### src/rtl/mem_stage.sv
// Memory-access stage of the 16-bit 5-stage pipeline (between EX and WB).
// Owns the data memory, commits stores, performs loads and registers the
// MEM/WB pipeline word. Optional load/store statistics counters are built
// when MEM_STAT_EN is defined.
module mem_stage #(
    parameter int unsigned DATA_WIDTH = 16,
    parameter int unsigned ADDR_WIDTH = 8
) (
    input  logic                      clk,
    input  logic                      rst_n,
    input  logic [2*DATA_WIDTH+5:0]   pipeline_ex_i,
    input  logic                      stall_i,
    input  logic                      flush_i,
    output logic [2*DATA_WIDTH+4:0]   pipeline_re_o,
`ifdef MEM_STAT_EN
    output logic [15:0]               ld_cnt_o,
    output logic [15:0]               st_cnt_o,
`endif
    output logic [2:0]                mem_op_dest
);

    localparam int unsigned DEPTH  = 1 << ADDR_WIDTH;
    localparam int unsigned EX_W   = 2 * DATA_WIDTH + 6;
    localparam int unsigned RE_W   = 2 * DATA_WIDTH + 5;
    localparam int unsigned CNT_W  = 16;

    logic [DATA_WIDTH-1:0] mem [DEPTH];

    logic [DATA_WIDTH-1:0] alu_result;
    logic [DATA_WIDTH-1:0] store_data;
    logic                  mem_wr_en;
    logic                  wb_en;
    logic [2:0]            wb_dest;
    logic                  wb_result_mux;
    logic [ADDR_WIDTH-1:0] addr;
    logic [DATA_WIDTH-1:0] rd_data;
    logic                  advance;
    logic                  commit;

    // Unpack the EX/MEM word and decide whether this edge advances the stage
    always_comb begin
        alu_result    = pipeline_ex_i[EX_W-1 -: DATA_WIDTH];
        store_data    = pipeline_ex_i[DATA_WIDTH+5 -: DATA_WIDTH];
        mem_wr_en     = pipeline_ex_i[5];
        wb_en         = pipeline_ex_i[4];
        wb_dest       = pipeline_ex_i[3:1];
        wb_result_mux = pipeline_ex_i[0];
        addr          = alu_result[ADDR_WIDTH-1:0];
        rd_data       = mem[addr];
        advance       = rst_n && !flush_i && !stall_i;
        commit        = advance && mem_wr_en;
    end

    assign mem_op_dest = wb_dest;

    // Data memory write port; contents are intentionally not reset
    always_ff @(posedge clk) begin
        if (commit) begin
            mem[addr] <= store_data;
        end
    end

    // MEM/WB pipeline register: reset > flush > stall > advance
    always_ff @(posedge clk) begin
        if (!rst_n) begin
            pipeline_re_o <= RE_W'(0);
        end else if (flush_i) begin
            pipeline_re_o <= RE_W'(0);
        end else if (!stall_i) begin
            pipeline_re_o <= {alu_result, rd_data, wb_en, wb_dest, wb_result_mux};
        end
    end

`ifdef MEM_STAT_EN
    logic load_fire;
    assign load_fire = advance && wb_en && wb_result_mux;

    // Saturating counters of committed stores and executed loads
    always_ff @(posedge clk) begin
        if (!rst_n) begin
            st_cnt_o <= CNT_W'(0);
            ld_cnt_o <= CNT_W'(0);
        end else begin
            if (commit && (st_cnt_o != {CNT_W{1'b1}})) begin
                st_cnt_o <= st_cnt_o + CNT_W'(1);
            end
            if (load_fire && (ld_cnt_o != {CNT_W{1'b1}})) begin
                ld_cnt_o <= ld_cnt_o + CNT_W'(1);
            end
        end
    end
`endif

endmodule
### config.mk
export PLATFORM = ihp-sg13g2
export DESIGN_NAME = mem_stage
export DESIGN_NICKNAME = d
export VERILOG_FILES = /design/src/rtl/mem_stage.sv
export SDC_FILE = /design/constraint.sdc
export NUM_CORES = 2
export LEC_CHECK = 0
export BUFFER_PORTS_ARGS = -buffer_cell sg13g2_buf_4
export CAP_MARGIN = 15
export CORE_UTILIZATION = 55
export DETAILED_ROUTE_END_ITERATION = 6
export GPL_ROUTABILITY_DRIVEN = 0
export PLACE_DENSITY_LB_ADDON = 0.1
export SYNTH_ARGS = -nofsm -noshare
export SYNTH_HDL_FRONTEND = slang
export SYNTH_SLANG_ARGS = --single-unit
### constraint.sdc
create_clock -name clk -period 1.4 [get_ports clk]
set_input_delay 0.21 -clock clk [delete_from_list [all_inputs] [get_ports clk]]
set_output_delay 0.21 -clock clk [all_outputs]
set_load 0.02 [all_outputs]
==> metrics.txt <==
final setup fails 3,408; hold_sp pipeline_ex_i[24]; starting DRC count in detailed routing 10,500; #FFs+latches synth 4,133; peak supply drop 29.1 mV; Post-Syn Area 356,000 sq um; H-tree depth 7; Critical R2R Capture pipeline_re_o[19]$_SDFFE_PP0N_; Final Hold Viols 0; vias in the first global route 136,000; largest net degree at the start of global routing 17; mux share of post-synthesis cell area 32.8%; WP data required 1.86 ns; post-placement setup slack -1.81 ns; reg2reg start mem[215][14]$_DFFE_PP_; Buf+Inv Stages, Crit Path 8; Max Root-Sink Buffers 5; Setup crit start kind input pin; post-route cell area 458,000 sq um; max_cap viols 0; CTS Sinks 4,133; critical-path cell list buf_8, buf_8, buf_2, buf_16, buf_8, buf_1, mux4_1, a21oi_2, buf_8, a221oi_1, a221oi_1, buf_4, or4_1, o21ai_1; port bufs 81; Multi-input gate area 131,000 sq um; core area 644,000 sq um; fin crit period 1.84 ns; Compound-Gate Fraction of Synth Area 1.45%; max_slew headroom 77.8%; delay-heaviest family, CP buffers and inverters; Top FF cell, synth dfrbpq_1; main combinational cell family by area after synthesis multiplexers; share of layout cells above drive strength 1 15.9%; num ports 82; DRC 0; Mapped Cells 12,300; Setup CP Type in -> reg; skew final 0.0267 ns; CP max FO 8; RSZ-0062 raised after global routing yes; CTS Buf Count 714; slowest stage cell, crit path a21oi_2; pwr dens 627 nW/um^2; Worst setup endpoint pipeline_re_o[19]$_SDFFE_PP0N_; Worst-Margin Slew 0.557 ns; nets 20,600; post-synthesis sequential area ratio 56.9%; max-fanout violation count 4; yosys warns 2; global-route usage over all layers 17.1%; num rows 212; Design Power 287,000 uW; Final period util 131%; Die Y 839 microns; CTS tree built; gr ovfl total 0; initial core utilization 55.2%; first-pass GRT wire length 1,320,000 microns; HP Class in -> reg; Leak 15.6 uW; Worst Setup Slack, final -0.436 ns; Root Buffer buf_16; status finished, violations left; via count 130,000; placed cell areas 422,000 sq um; CP most frequent cell buf_8; die area 704,000 sq um; vias per inst 6.33; DP HPWL 766,000 microns; failing checks fanout limit, setup timing; num tapcells 0; critical path depth in cells 14; Distinct cells, synth 38; area delta synth->final 28.9%; Max Fclk 545 MHz; cells on worst reg2reg path 7; syn avg cell area 28.8 sq um; FF+latch area 203,000 sq um; Routed Antenna Nets 0; wire per inst 46.9 microns; flop2flop setup slack -0.32 ns; First-pass DRT Iterations 5; initial antenna violation count 23; Worst-path clk slew 0.03 ns; Simple-Gate Fraction of Synth Area 2.29%; worst setup path start pipeline_ex_i[22]; slowest stage delay, CP 0.29 ns; die width 839 microns; Max Slew Vio Count 0; xor and xnor area share after synthesis 0%; CP Capture Type register; CP arrival 2.30 ns; DRT Wirelength 963,000 microns; filler cell count 25,300; worst skew pair latency 0.58 ns
==> report_power, final <==
part / internal, uW / total, uW / switching, uW
Combinational: 6250 / 13000 / 6770
Sequential: 161000 / 162000 / 381
Clock: 74800 / 113000 / 37800
==> worst reg2reg max path, stage by stage (launching register included) <==
cell and delay, ns:
dfrbpq_1 0.18, mux4_1 0.30, nand3_1 0.14, nand4_1 0.48, nor3_2 0.16, buf_2 0.14
and4_1 0.15, o21ai_1 0.06
==> flip-flops by register name, indices dropped and copies added, names as in the netlist <==
signal	count
mem	4096
pipeline_re_o	37
==> worst min path at each step <==
| stage | slack [ns] | to | cells past startpoint |
|---|---|---|---|
| after floorplan | 0.30 | mem[107][7]$_DFFE_PP_ | 1 |
| after global placement | 0.29 | pipeline_re_o[29]$_SDFFE_PP0N_ | 2 |
| after detailed placement | 0.30 | pipeline_re_o[27]$_SDFFE_PP0N_ | 2 |
| after CTS | 0.01 | pipeline_re_o[23]$_SDFFE_PP0N_ | 5 |
| after global routing | 0.03 | pipeline_re_o[23]$_SDFFE_PP0N_ | 5 |
| final | 0.26 | pipeline_re_o[15]$_SDFFE_PP0N_ | 5 |
==> placed cells by master, fill, tap and decap left out, drive strengths merged, types with 6 or more instances in the layout <==
cell         instances
buf               5530
mux4              1065
mux2              4202
nor2b               13
nand2b              68
nand4               40
dlygate4sd3         50
or4                  7
nand3b               6
and4                23
nor3                38
nand3              136
inv                 24
dfrbpq            4133
nor2                54
and2                54
and3                19
o21ai              129
or2                 13
a21oi              110
a21o                20
nand2              421
nor4                27
a221oi              60
tiehi             4133
a22oi              171
==> Yosys cell counts (20+ instances only) <==
cell type	number	share of area [%]
mux2_1	4202	21
nand3_1	136	0.35
a21o_1	20	0.071
nand2_2	40	0.12
and4_1	23	0.094
nor4_1	24	0.073
nand4_1	40	0.12
inv_1	22	0.034
buf_4	485	2.0
a221oi_1	60	0.24
mux4_1	1065	11
nor2_1	48	0.098
buf_16	49	0.62
nand2_1	381	0.78
nor3_1	34	0.087
nand2b_1	67	0.17
a21oi_1	110	0.28
buf_2	56	0.14
and2_1	54	0.14
dfrbpq_1	4133	57
buf_1	507	1.0
a22oi_1	171	0.52
o21ai_1	129	0.33
buf_8	402	2.7
==> area by class of cell <==
type / count / share of cell area (%)
Antenna cell: 5 / 0.00594
Inverter: 24 / 0.0313
Timing Repair Buffer: 4860 / 13.6
Tie cell: 4133 / 6.54
Sequential cell: 4133 / 44.2
Clock buffer: 720 / 7.12
Multi-Input combinational cell: 6681 / 28.5
==> logic make-up (layout without fill, tap and decap cells) <==
family	count (synthesis)	in the layout
AOI/OAI and AO/OA	490	490
buffers and inverters	1523	5604
DFF	4133	4133
muxes	5267	5267
other	1	4138
and+or+nand+nor	924	924
==> routing by layer <==
metal | GRT usage [%] | vias to the layer above | wire length [microns]
Metal1 | - | 62300 | -
Metal4 | 2.53 | 373 | 65100
Metal2 | 38.5 | 62800 | 460000
Metal5 | 0.402 | - | 8960
Metal3 | 28.0 | 4547 | 429000
==> timing repair <==
item,4_1_cts,5_1_grt
hold buffers,50,0
resized for setup,237,126
setup buffers,34,25
hold endpoints to repair,316,0
setup endpoints to repair,3257,771
pin swaps,71,41
==> stage by stage <==
step / hold WS (ns) / util (%) / setup TNS [ns] / instances
finish: 0.264 / 71.2 / -238.85 / 20600
global route: 0.0292 / 71.2 / -5.62 / 20600
CTS: 0.0127 / 71.0 / -3.68 / 20500
detailed placement: 0.298 / 65.6 / -3877.24 / 19700
global placement: 0.290 / 65.6 / -3357.40 / 19700
floorplan: 0.297 / - / -9.13 / 16500
Note: power is estimated with default switching activity, not from simulation.
